$ cat src/rtl/program_loader.sv
// Serial boot loader: receives a length-prefixed instruction stream and writes it into
// instruction memory, holding the core in reset until a checksum-verified load completes.
//
// state  | meaning
// IDLE   | waiting for start, core held
// LEN_LO | expecting low byte of word count
// LEN_HI | expecting high byte of word count
// DATA   | receiving instruction bytes, writing words
// CHECK  | expecting checksum byte
// DONE   | load verified, core released
// ERROR  | load rejected, core held
module program_loader #(
  parameter int ADDR_WIDTH = 10
) (
  input  logic                  clk,
  input  logic                  reset,
  input  logic                  start,
  input  logic                  byte_valid,
  input  logic [7:0]            byte_data,
  output logic                  byte_ready,
  output logic                  imem_we,
  output logic [ADDR_WIDTH-1:0] imem_addr,
  output logic [31:0]           imem_wdata,
  output logic                  core_hold,
  output logic                  busy,
  output logic                  done,
  output logic                  error
);

  localparam logic [2:0] IDLE   = 3'd0;
  localparam logic [2:0] LEN_LO = 3'd1;
  localparam logic [2:0] LEN_HI = 3'd2;
  localparam logic [2:0] DATA   = 3'd3;
  localparam logic [2:0] CHECK  = 3'd4;
  localparam logic [2:0] DONE   = 3'd5;
  localparam logic [2:0] ERROR  = 3'd6;

  // Largest legal word count is the full memory depth, so one extra bit is needed.
  localparam logic [16:0] MAX_WORDS = 17'(1) << ADDR_WIDTH;

  logic [2:0]  state;
  logic [15:0] len;
  logic [15:0] word_idx;
  logic [1:0]  byte_cnt;
  logic [7:0]  csum;
  logic [23:0] word_reg;
  logic        accept;

  assign byte_ready = (state == LEN_LO) || (state == LEN_HI) ||
                      (state == DATA)   || (state == CHECK);
  assign busy       = byte_ready;
  assign done       = (state == DONE);
  assign error      = (state == ERROR);
  assign core_hold  = (state != DONE);
  assign accept     = byte_valid && byte_ready;

  always_ff @(posedge clk or posedge reset) begin
    if (reset) begin
      state      <= IDLE;
      len        <= '0;
      word_idx   <= '0;
      byte_cnt   <= '0;
      csum       <= '0;
      word_reg   <= '0;
      imem_we    <= 1'b0;
      imem_addr  <= '0;
      imem_wdata <= '0;
    end else begin
      imem_we <= 1'b0;
      case (state)
        IDLE, DONE, ERROR: begin
          if (start) begin
            state    <= LEN_LO;
            word_idx <= '0;
            byte_cnt <= '0;
            csum     <= '0;
          end
        end
        LEN_LO: begin
          if (accept) begin
            len[7:0] <= byte_data;
            state    <= LEN_HI;
          end
        end
        LEN_HI: begin
          if (accept) begin
            len[15:8] <= byte_data;
            if ({1'b0, byte_data, len[7:0]} > MAX_WORDS)
              state <= ERROR;
            else if ({byte_data, len[7:0]} == 16'd0)
              state <= CHECK;
            else
              state <= DATA;
          end
        end
        DATA: begin
          if (accept) begin
            csum     <= csum ^ byte_data;
            byte_cnt <= byte_cnt + 2'd1;
            case (byte_cnt)
              2'd0: word_reg[7:0]   <= byte_data;
              2'd1: word_reg[15:8]  <= byte_data;
              2'd2: word_reg[23:16] <= byte_data;
              default: begin
                imem_wdata <= {byte_data, word_reg};
                imem_addr  <= word_idx[ADDR_WIDTH-1:0];
                imem_we    <= 1'b1;
                word_idx   <= word_idx + 16'd1;
                if (word_idx == len - 16'd1)
                  state <= CHECK;
              end
            endcase
          end
        end
        CHECK: begin
          if (accept)
            state <= (byte_data == csum) ? DONE : ERROR;
        end
        default: state <= IDLE;
      endcase
    end
  end

endmodule
$ cat config.mk
export PLATFORM = asap7
export DESIGN_NAME = program_loader
export DESIGN_NICKNAME = d
export VERILOG_FILES = /design/src/rtl/program_loader.sv
export SDC_FILE = /design/constraint.sdc
export NUM_CORES = 1
export LEC_CHECK = 0
export ABC_AREA = 1
export BUFFER_PORTS_ARGS = -buffer_cell BUFx3_ASAP7_75t_R
export CAP_MARGIN = 20
export CORE_MARGIN = 0.75
export CORE_UTILIZATION = 35
export CORNER = WC
export DETAILED_ROUTE_END_ITERATION = 6
export HOLD_SLACK_MARGIN = 5.0
export REMOVE_ABC_BUFFERS = 1
export SLEW_MARGIN = 20
export SYNTH_ARGS = -nofsm -noshare
export SYNTH_HDL_FRONTEND = slang
export SYNTH_SLANG_ARGS = --single-unit
export TNS_END_PERCENT = 5
$ cat constraint.sdc
# times in ps, capacitances in fF
create_clock -name clk -period 1260 [get_ports clk]
set_clock_uncertainty 10 [all_clocks]
set_input_delay 126 -clock clk [delete_from_list [all_inputs] [get_ports clk]]
set_output_delay 126 -clock clk [all_outputs]
set_load 2 [all_outputs]
* Yosys cells after proc, flatten, opt, wreduce, memory -nomap -nowiden
Cells that the tools add are included.
** Word-level totals
- Flip-flop bits (word level) :: 112
- Output and inout bits :: 48
- Logic and storage cells :: 79
** Operators by class
- Add/subtract/negate cells :: 3
- $lt $le $gt $ge :: 1
- Equal/unequal tests :: 18
- Mux-type cells :: 24
- Bitwise gates (word level) :: 2
- Reduce and logical (&&, ||, !) cells :: 19
** Operator list (count)
- two-way mux 16 bit :: 3
- case mux 16 bit (2 select lines) :: 1
- two-way mux 3 bit :: 9
- adder 16 x 1 -> 16 bit (second input constant) :: 1
- equality test 16 bit :: 1
- > comparator 16 x 11 -> 1 bit (second input constant) :: 1
- logical NOT 16 bit :: 1
- two-way mux 8 bit :: 2
- case mux 8 bit (2 select lines) :: 1
- subtractor 16 x 1 -> 16 bit (second input constant) :: 1
- case mux 3 bit (5 select lines) :: 1
- AND reduction 3 bit :: 5
- != test 2 bit (second input constant) :: 6
- equality test 3 bit (second input constant) :: 3
- equality test 8 bit :: 1
- XOR 8 bit :: 1
- AND reduction 7 bit :: 1
- equality test 3 x 2 -> 1 bit (second input constant) :: 2
- two-way mux 2 bit :: 3
- OR reduction 3 bit :: 2
- case mux 2 bit (2 select lines) :: 1
- AND reduction 2 bit :: 2
- AND reduction 4 bit :: 1
- equality test 3 x 1 -> 1 bit (second input constant) :: 1
- other kinds (12) :: 16

* Longest topological paths before layout
Gate-level depths: netlist of run 1.
- Word-level depth :: 7
- Mapped depth :: 14
- Mapped depth without buffers :: 13

* Worst setup path before layout of run 1
Ideal clock, no wire load.
- Path type :: register to register
- From :: register len[1]
- To :: register state[1]
- Setup time :: 36.2 ps
- Arrival :: 492.2 ps
- Slack :: 721.6 ps
- Stages on the path, launching flop included :: 12
- Cells stage by stage :: DFFASRHQNx1 -> NAND2x2 -> NOR2x2 -> NAND2x2 -> NOR2x1 -> XOR2x2 -> NOR2x1 -> NAND2x1 -> NOR2x1 -> AOI21x1 -> OAI21x1 -> NAND2x2
** Between the ends
- Longest elaborated chain between the ends :: 5
- Elaborated cells between the ends (all ways) :: 10
- Those cells by class :: add/sub: 1; order compare: 1; eq/ne: 2; mux: 4; reduce/logical: 2
** Ends and longest elaborated chain
- start: declaration :: RTL line 42 : logic [15:0] len;
- start signal: assignment :: RTL line 81 : len[7:0] <= byte_data;
- parallel branches: the longest is 5 deep, another holds subtractor 16 x 1 -> 16 bit
- end signal: assignment :: RTL line 117 : state <= (byte_data == csum) ? DONE : ERROR;
- end: declaration :: RTL line 41 : logic [2:0] state;
Parallel ways; which one is timed is not known. The select of a mux whose other input is x is not followed.
A chain may end at the register's enable or synchronous reset.

* Worst setup path after layout of run 1
- From :: register state[0]
- To :: register word_idx[0]
** Between the ends
- Longest elaborated chain between the ends :: 7
- Elaborated cells between the ends (all ways) :: 18
- Those cells by class :: eq/ne: 9; mux: 1; reduce/logical: 8
** Ends and longest elaborated chain
- equality test 3 x 1 -> 1 bit / equality test 3 x 2 -> 1 bit (equally long branches) :: RTL line 49 : assign byte_ready = (state == LEN_LO) || (state == LEN_HI) ||
- logical OR 1 bit (2 in series) :: RTL line 49
- logical OR 1 bit :: RTL line 50 : (state == DATA) || (state == CHECK);
- logical AND 1 bit :: RTL line 55 : assign accept = byte_valid && byte_ready;
- != test 2 bit (no line)
- AND reduction 4 bit (no line)
- end signal: assignment :: RTL line 108 : word_idx <= word_idx + 16'd1;
- end: declaration :: RTL line 43 : logic [15:0] word_idx;
Several ways; a longest one is shown, not always the timed one.

==> flow_metrics.tcl, run 1 <==
set metrics [dict create \
    status "finished, final reports clean" \
    ios 60 \
    crit_slowest_cell "DFFASRHQNx1" \
    first_pass_iters 4 \
    drtIter0Drc 115 \
    ys_types 36 \
    dp.final_hpwl_mm 1.198 \
    vias 5746 \
    track_usage_pct 6.646 \
    dp.cells 921 \
    grt-ovfl-total 0 \
    synthSimpleGateAreaFrac_pct 23.61 \
    largest_register_ffs 32 \
    final_nets 830 \
    layout_commonest_cell "INVx1" \
    grt_pass1_vias 5071 \
    rsz0062_at_grt "no" \
    synth_fa_ha_area_share_pct 0 \
    wl_m4_um 106 \
    cts_setup_buffers 0 \
    row_count 59 \
    hold_class "primary input to register" \
    relSlewSlack_pct 28.60 \
    initial_core_util_pct 35.31 \
    end_kind "register" \
    path_max_fanout 39 \
    port_buffers 59 \
    cts.clk_slew.worst_paths_ps 53 \
    crit_chain "INVx1 > AND3x4 > AND2x4 > INVx2 > NOR2x1 > BUFx3 > NAND2x1 > OAI21x1" \
    leakage_nw 1052 \
    route.detailed.drc 0 \
    routed.top_layer "M5" \
    max-clock-path-buffers 2 \
    drive_above_1_share_pct 20.29 \
    maxSlewViolCount 0 \
    wl_per_cell_um 1.729 \
    worst-path-buf-inv 3 \
    die_w_um 17.55 \
    p_per_area_nw_per_um2 2949 \
    antenna_left 0 \
    cts_resized 0 \
    fmax_mhz 1587 \
    hold_viol 0 \
    syn_area_um2 90.21 \
    ys_ff_latch 112 \
    cts_hold_buf 0 \
    timing.final.crit_share_pct 49.99 \
    most-common-layout-cells "117 x INVx1, 112 x DFFASRHQNx1, 112 x TIEHIx1" \
    m2Wirelength_um 720 \
    wl_mm 1.627 \
    worstPathArrival_ps 691 \
    diodes 0 \
    synth-seq-area-share_pct 47.07 \
    htreeDepth 3 \
    grt_max_degree 60 \
    routed_via_density 6.106 \
    core_um2 255.5 \
    synthCells 653 \
    vdd_drop_max_mv 0.9358 \
    slowest_delay_ps 136 \
    numCtsBuffers 9 \
    critical_path_class "register to register" \
    synth_warnings 1 \
    period_needed_ps 629.9 \
    path_delay_family "simple AND/OR/NAND/NOR gates" \
    cts_tree "done" \
    setup_tns_ps 0 \
    syn_area_per_cell_um2 0.1381 \
    die_h_um 17.55 \
    cts_num_sinks 112 \
    instances_no_fill 941 \
    startpoint_type "register" \
    gp_congestion 0.5527 \
    synth-xor-area-share_pct 5.382 \
    syn2layout_area_growth_pct 16.89 \
    tightest_slew_ps 228.5 \
    synth_comb_area_leader "simple AND/OR/NAND/NOR gates" \
    setup_viol 0 \
    grt_pass1_wl_mm 2.582 \
    synth_compound_area_share_pct 15.97 \
    crit_required_ps 1321 \
    m3_length_um 765 \
    clock-root-buffer "BUFx4" \
    cap_viol_max_count 0 \
    clk_latency_ps 103 \
    die_area_um2 308.1 \
]
==> cells by family (layout without fill, tap and decap cells) <==
kind of cell,Yosys count,after routing
DFF,112,112
xor gates and xnor gates,30,30
and+or+nand+nor,223,223
buffers and inverters,145,204
AOI/OAI and AO/OA,142,142
other,1,112
==> final timing paths <==
kind	depth (start not counted)	endpoint	from	slack (ps)
worst max-delay path	8	word_idx[0]	state[0]	630
worst min-delay path	2	imem_wdata[24]	byte_data[0]	45
worst max register to register	8	word_idx[0]	state[0]	630
worst min register to register	2	imem_wdata[13]	word_reg[13]	86
max in group asynchronous	4	imem_wdata[15]	reset	969
min in group asynchronous	2	imem_we	reset	47
==> routing by layer <==
metal | up-vias | global-route usage (%)
M1 | 2238 | -
M2 | 3251 | 16.77
M3 | 218 | 12.75
M4 | 39 | 1.441
M5 | 0 | 1.761
M6 | 0 | 0
M7 | - | 0
==> through the flow <==
step	worst slack [ps]	hold WS [ps]	utilization [%]	total power, W	cell area, um2
4_1_cts	633.1	42.22	40.94	0.0003130	104.6
3_5_place_dp	644.0	88.75	40.01	0.0002677	102.2
5_1_grt	608.3	39.21	41.27	0.0003246	105.4
6_report	630.1	44.82	41.27	0.0003110	105.4
2_1_floorplan	396.9	80.85	-	0.0002418	93.40
3_3_place_gp	653.6	84.80	40.01	0.0002672	102.2
==> power by group <==
part	leakage (nW)	internal, W	switching (W)
clock network	30.4	0.0000141	0.0000316
logic	759	0.0000672	0.0000729
registers	263	0.000102	0.0000217
==> cell usage after synthesis <==
cell | number | area [um2]
XNOR2x2 | 13 | 2.085
DFFASRHQNx1 | 112 | 42.46
AND3x4 | 1 | 0.2041
AOI22x1 | 1 | 0.1458
NOR2x2 | 3 | 0.4374
AND4x1 | 2 | 0.2041
AO21x1 | 66 | 5.774
AO32x1 | 1 | 0.1166
OA211x2 | 2 | 0.2333
INVx1 | 118 | 5.161
AOI21x1 | 15 | 1.750
NOR3x1 | 4 | 0.6415
OA21x2 | 29 | 2.960
XOR2x2 | 14 | 2.245
NAND3x1 | 10 | 1.604
NAND2x1 | 66 | 5.774
OR4x1 | 2 | 0.2041
TIEHIx1 | 1 | 0.04374
OR3x1 | 7 | 0.6124
AOI211x1 | 1 | 0.1750
AND2x2 | 6 | 0.5249
INVx3 | 2 | 0.1458
BUFx2 | 18 | 1.312
NOR2x1 | 90 | 7.873
INVx2 | 3 | 0.1750
AO22x1 | 8 | 1.050
AO21x2 | 1 | 0.1021
OR2x2 | 3 | 0.2624
XNOR2x1 | 2 | 0.3499
OAI21x1 | 18 | 2.100
NAND2x2 | 6 | 0.8748
AND3x2 | 1 | 0.1021
XOR2x1 | 1 | 0.1750
AND2x4 | 1 | 0.1458
BUFx3 | 4 | 0.3499
AND3x1 | 21 | 1.837
==> final cells by class <==
cell class	count	area, um2
multi-input combinational	395	40.56
tap	118	3.441
clock buffer	9	0.9185
clock inverter	7	1.458
timing repair buffer	65	6.182
inverter	123	5.526
tie	112	4.899
sequential	112	42.46
fill	1320	150.0
Note: power is estimated with default switching activity, not from simulation.
==> run 2, diff against run 1 <==
==> constraint.sdc (replaced) <==
# times in ps, capacitances in fF
create_clock -name clk -period 630 [get_ports clk]
set_clock_uncertainty 10 [all_clocks]
set_input_delay 63 -clock clk [delete_from_list [all_inputs] [get_ports clk]]
set_output_delay 63 -clock clk [all_outputs]
set_load 2 [all_outputs]
==> run 2 against run 1 <==
  * Combinational power grew 110%
  * Final cell count grew 2.1%
  * Cell area increased by 1.9%
  * Global-route usage is 0.28 points higher
  * Register-to-register slack worse by 580 ps
  * Non-clock buffer count grew 20
  * Critical path type unchanged
  * Critical endpoint is now state[1]
  * Largest power group unchanged
  * Highest routed layer unchanged
==> flow_metrics.tcl, run 2 (synthesized netlist as in run 1, its figures left out) <==
set metrics [dict create \
    status "finished, final reports clean" \
    vdd_drop_max_mv 1.917 \
    whs_ps 9.668 \
    fillCellCount 1324 \
    htreeDepth 3 \
    stdcell_area_um2 107.5 \
    worstPathArrival_ps 643 \
    min_path_cells 3 \
    gp_congestion 0.5566 \
    cts.clk_slew.worst_paths_ps 58 \
    maxSlewViolCount 0 \
    cts_num_sinks 112 \
    die_area_um2 308.1 \
    layout_commonest_cell "INVx1" \
    setup_viol 0 \
    fmax_mhz 1732 \
    ff2ff_setup_slack_ps 53 \
    core_um2 255.5 \
    vias 5854 \
    rsz0062_at_grt "no" \
    instances_no_fill 961 \
    wl_mm 1.679 \
    drive_above_1_share_pct 22.18 \
    min_from "byte_data[6]" \
    dp.final_hpwl_mm 1.206 \
    die_w_um 17.55 \
    max-clock-path-buffers 2 \
    track_usage_pct 6.922 \
    r2r_cells 11 \
    most-common-layout-cells "117 x INVx1, 112 x DFFASRHQNx1, 112 x TIEHIx1" \
    clk_latency_ps 104 \
    port_buffers 59 \
    grt-ovfl-total 0 \
    critical_path_class "register to register" \
    m2Wirelength_um 751 \
    reg2reg_to "state[1]" \
    final_nets 850 \
    initial_core_util_pct 35.31 \
    wl_m4_um 109 \
    antenna_left 0 \
    cts_tree "done" \
    numCtsBuffers 9 \
    diodes 0 \
    hold_class "primary input to register" \
    grt_max_degree 62 \
    ios 60 \
    route.detailed.drc 0 \
    path_max_fanout 10 \
    whs_endpoint "imem_wdata[30]" \
    drtIter0Drc 179 \
    wl_per_cell_um 1.747 \
    die_h_um 17.55 \
    power_w 0.0006303 \
    dp.cells 928 \
    syn2layout_area_growth_pct 19.15 \
    grt_pass1_wl_mm 2.681 \
    cap_viol_max_count 0 \
    first_pass_iters 3 \
    relSlewSlack_pct 29.81 \
    tightest_slew_ps 224.6 \
    clock-root-buffer "BUFx4" \
    p_per_area_nw_per_um2 5864 \
    crit_required_ps 696 \
    timing.final.crit_share_pct 91.63 \
    leakage_nw 1077 \
    end_kind "register" \
    routed_via_density 6.092 \
    m3_length_um 786 \
    cts_resized 0 \
    hold_viol 0 \
    startpoint_type "register" \
    row_count 59 \
    grt_pass1_vias 5299 \
    final_util_pct 42.07 \
    largest_register_ffs 32 \
    reg2reg_from "len[1]" \
    period_needed_ps 577.3 \
    dpl-instance-area_um2 102.9 \
]
## run 2: worst max-delay path by stage
stage / start / to / cells past startpoint
after global placement: len[1] / state[1] / 11
after floorplan: state[0] / imem_addr[6] / 8
final: len[1] / state[1] / 11
after CTS: len[1] / state[1] / 11
after detailed placement: len[1] / state[1] / 11
after global routing: len[1] / state[1] / 11
## run 2: metal layers
| metal | up-vias | global-route usage, % | part of all wire [%] |
|---|---|---|---|
| M6 | 0 | 0 | 0 |
| M2 | 3312 | 17.64 | 45 |
| M4 | 35 | 1.506 | 6.5 |
| M5 | 0 | 1.561 | 2.0 |
| M3 | 230 | 13.34 | 47 |
| M1 | 2277 | - | - |
| M7 | - | 0 | 0 |
## run 2: where the power goes
| group | internal, W | leakage, nW | switching [W] |
|---|---|---|---|
| registers | 0.000205 | 263 | 0.0000389 |
| logic | 0.000138 | 781 | 0.000151 |
| clock network | 0.0000294 | 32.3 | 0.0000671 |
| total | 0.000372 | 1080 | 0.000257 |
## run 2: critical path, stage by stage, from the launching register on
cell         delay, ps
DFFASRHQNx1        133
NAND2x2             55
NOR2x2              62
NAND2x2             48
NOR2x1              37
XOR2x2              64
NOR2x1              21
NAND2x1             21
NOR2x1              20
AOI21x1             27
OAI21x1             25
NAND2x2             23
## run 2: area by class of cell
cell class / instances / area, um2 / area share, %
Tap cell: 118 / 3.441 / 3.201
Clock inverter: 7 / 1.925 / 1.791
Timing Repair Buffer: 85 / 7.757 / 7.216
Multi-Input combinational cell: 395 / 40.56 / 37.74
Inverter: 123 / 5.526 / 5.141
Clock buffer: 9 / 0.9185 / 0.8546
Sequential cell: 112 / 42.46 / 39.50
Tie cell: 112 / 4.899 / 4.558
## run 2: stage by stage
stage	setup WS (ps)	setup TNS [ps]
finish	52.74	0
global route	32.90	0
CTS	52.90	0
detailed placement	63.53	0
global placement	69.66	0
floorplan	-233.1	-4800
## run 2: repair_timing
action,CTS,global route
hold buffers,12,3
hold endpoints to repair,92,28
setup buffers,0,0
==> run 3, diff against run 2 <==
--- a/config.mk
+++ b/config.mk
@@ -13,7 +13,6 @@
 export CORNER = WC
 export DETAILED_ROUTE_END_ITERATION = 6
 export HOLD_SLACK_MARGIN = 5.0
-export REMOVE_ABC_BUFFERS = 1
 export SLEW_MARGIN = 20
 export SYNTH_ARGS = -nofsm -noshare
 export SYNTH_HDL_FRONTEND = slang
==> constraint.sdc (replaced) <==
# times in ps, capacitances in fF
create_clock -name clk -period 564 [get_ports clk]
set_clock_uncertainty 10 [all_clocks]
set_input_delay 56.4 -clock clk [delete_from_list [all_inputs] [get_ports clk]]
set_output_delay 56.4 -clock clk [all_outputs]
set_load 2 [all_outputs]
==> run 3 against run 2 <==
  * Flip-flop and latch count is the same
  * Critical path depth is the same
  * Sequential power grew 11%
  * Non-clock buffer count grew 16
  * Setup slack lost 29 ps
  * Combinational power grew 15%
  * Clock-buffer cell count is the same
  * Cell area grew 0.69%
==> flow_metrics.tcl, run 3 (synthesized netlist as in run 1, its figures left out) <==
set metrics [dict create \
    hold_viol 0 \
    tightest_slew_ps 230.4 \
    period_needed_ps 539.8 \
    relSlewSlack_pct 28.01 \
    clk_latency_ps 106 \
    final_nets 866 \
    pwr-share-seq_pct 37.8 \
    cts.clk_slew.worst_paths_ps 56 \
    row_count 59 \
    htreeDepth 3 \
    cap_viol_max_count 0 \
    power_w 0.0007175 \
    pre_cts_ws_ps 30.64 \
    max-clock-path-buffers 2 \
    track_usage_pct 7.210 \
    vdd_drop_max_mv 1.828 \
    setup_tns_ps 0 \
    drive_above_1_share_pct 23.63 \
    gp_congestion 0.5589 \
    port_buffers 59 \
    crit_slowest_cell "DFFASRHQNx1" \
    worstPathArrival_ps 610 \
    layout_commonest_cell "INVx1" \
    initial_core_util_pct 35.31 \
    setup_viol 0 \
    ios 60 \
    instances_no_fill 977 \
    grt_pass1_vias 5395 \
    cts_num_sinks 112 \
    leakage_nw 1092 \
    grt_max_degree 71 \
    reg2reg_from "len[5]" \
    first_pass_iters 4 \
    end_kind "register" \
    core_um2 255.5 \
    clock-root-buffer "BUFx4" \
    wl_per_cell_um 1.779 \
    rsz0062_at_grt "no" \
    die_area_um2 308.1 \
    wl_m4_um 128 \
    drtIter0Drc 128 \
    dp.final_hpwl_mm 1.232 \
    ff_latch_area_um2 42.46 \
    crit_top_cell "NOR2x1" \
    ff2ff_setup_slack_ps 24 \
    p_sw_share_pct 40.96 \
    maxSlewViolCount 0 \
    routed_via_density 6.051 \
    fmax_mhz 1852 \
    dp.cells 939 \
    diodes 0 \
    crit_chain "NAND2x1 > NOR2x1 > NAND2x2 > NOR2x1 > XOR2x2 > NOR2x1 > NAND2x1 > NOR2x1 > AOI21x1 > OAI21x1 > NAND2x2" \
    most-common-layout-cells "117 x INVx1, 112 x DFFASRHQNx1, 112 x TIEHIx1" \
    m2Wirelength_um 739 \
    final_util_pct 42.36 \
    hold_class "primary input to async pin" \
    largest_register_ffs 32 \
    cts_tree "done" \
    grt_pass1_wl_mm 2.787 \
    route.detailed.drc 0 \
    power.share.clock_pct 15.8 \
    die_h_um 17.55 \
    crit_required_ps 634 \
    pwr-share-comb_pct 46.4 \
    slowest_delay_ps 122 \
    m3_length_um 828 \
    p_per_area_nw_per_um2 6630 \
    grt-ovfl-total 0 \
    vias 5912 \
    path_max_fanout 4 \
    critical_path_class "register to register" \
    startpoint_type "register" \
    status "finished, final reports clean" \
    r2r_cells 11 \
    syn2layout_area_growth_pct 19.98 \
    timing.final.crit_share_pct 95.72 \
    multi_input_area_um2 40.56 \
    numCtsBuffers 9 \
    layout_setup_ws_ps 24.16 \
    fillCellCount 1335 \
    die_w_um 17.55 \
    p_int_w 0.0004225 \
    wl_mm 1.738 \
    net-switching-power_w 0.0002939 \
    antenna_left 0 \
    reg2reg_to "state[1]" \
]
## run 3: cell types whose count changed in the layout (fill, tap and decap cells not counted), sizes merged
cell / before / now
CKINVDC: 5 / 4
INV: 125 / 126
BUF: 94 / 110
## run 3: timing repair
| item | in CTS | in global routing |
|---|---|---|
| setup buffers | 0 | 1 |
| setup endpoints to repair | 0 | 1 |
| hold endpoints to repair | 107 | 4 |
| gates resized for setup | 0 | 0 |
| hold buffers | 20 | 1 |
## run 3: final cells by class
| type | count | area share, % |
|---|---|---|
| repair buffers | 101 | 7.867 |
| clock buffers | 9 | 0.8487 |
| multi-input cells | 395 | 37.48 |
| inverters | 123 | 5.119 |
| flip-flops and latches | 112 | 39.23 |
| clock inverters | 7 | 1.751 |
| tie cells | 112 | 4.526 |
| well taps | 118 | 3.179 |
## run 3: how the worst max path moves through the flow
stage	startpoint	to	slack, ps	cells past startpoint
final	len[5]	state[1]	24	11
after global placement	len[2]	state[1]	35	11
after global routing	len[3]	state[1]	0.9	11
after detailed placement	len[2]	state[1]	31	11
after floorplan	len[1]	state[1]	26	11
after CTS	len[5]	state[1]	23	11
## run 3: power by group through the flow
| stage | Clock [W] | Combinational [W] | Sequential, W |
|---|---|---|---|
| after global routing | 0.000121 | 0.000351 | 0.000275 |
| final | 0.000113 | 0.000333 | 0.000271 |
| after CTS | 0.000115 | 0.000334 | 0.000271 |
| after global placement | 0 | 0.000330 | 0.000276 |
| after floorplan | 0 | 0.000274 | 0.000271 |
| after detailed placement | 0 | 0.000331 | 0.000276 |
## run 3: metrics by stage
stage          hold WS, ps  cell area (um2)
2_1_floorplan        57.00            95.08
3_3_place_gp         90.21            103.8
3_5_place_dp         91.73            103.8
4_1_cts              5.437            108.1
5_1_grt              20.12            108.2
6_report             20.85            108.2
## run 3: layer usage
metal / track usage, % / vias to the layer above / part of all wire [%]
M1: - / 2308 / -
M2: 18.02 / 3317 / 43
M3: 14.01 / 240 / 48
M4: 1.544 / 47 / 7.4
M5: 1.881 / 0 / 2.4
M6: 0 / 0 / 0
M7: 0 / - / 0
## run 3: critical path: cells and delay by family, from the launching register on
kind / cells / cell delay, ps
AOI/OAI and AO/OA: 2 / 52
DFF: 1 / 122
and+or+nand+nor: 8 / 267
xor gates and xnor gates: 1 / 63
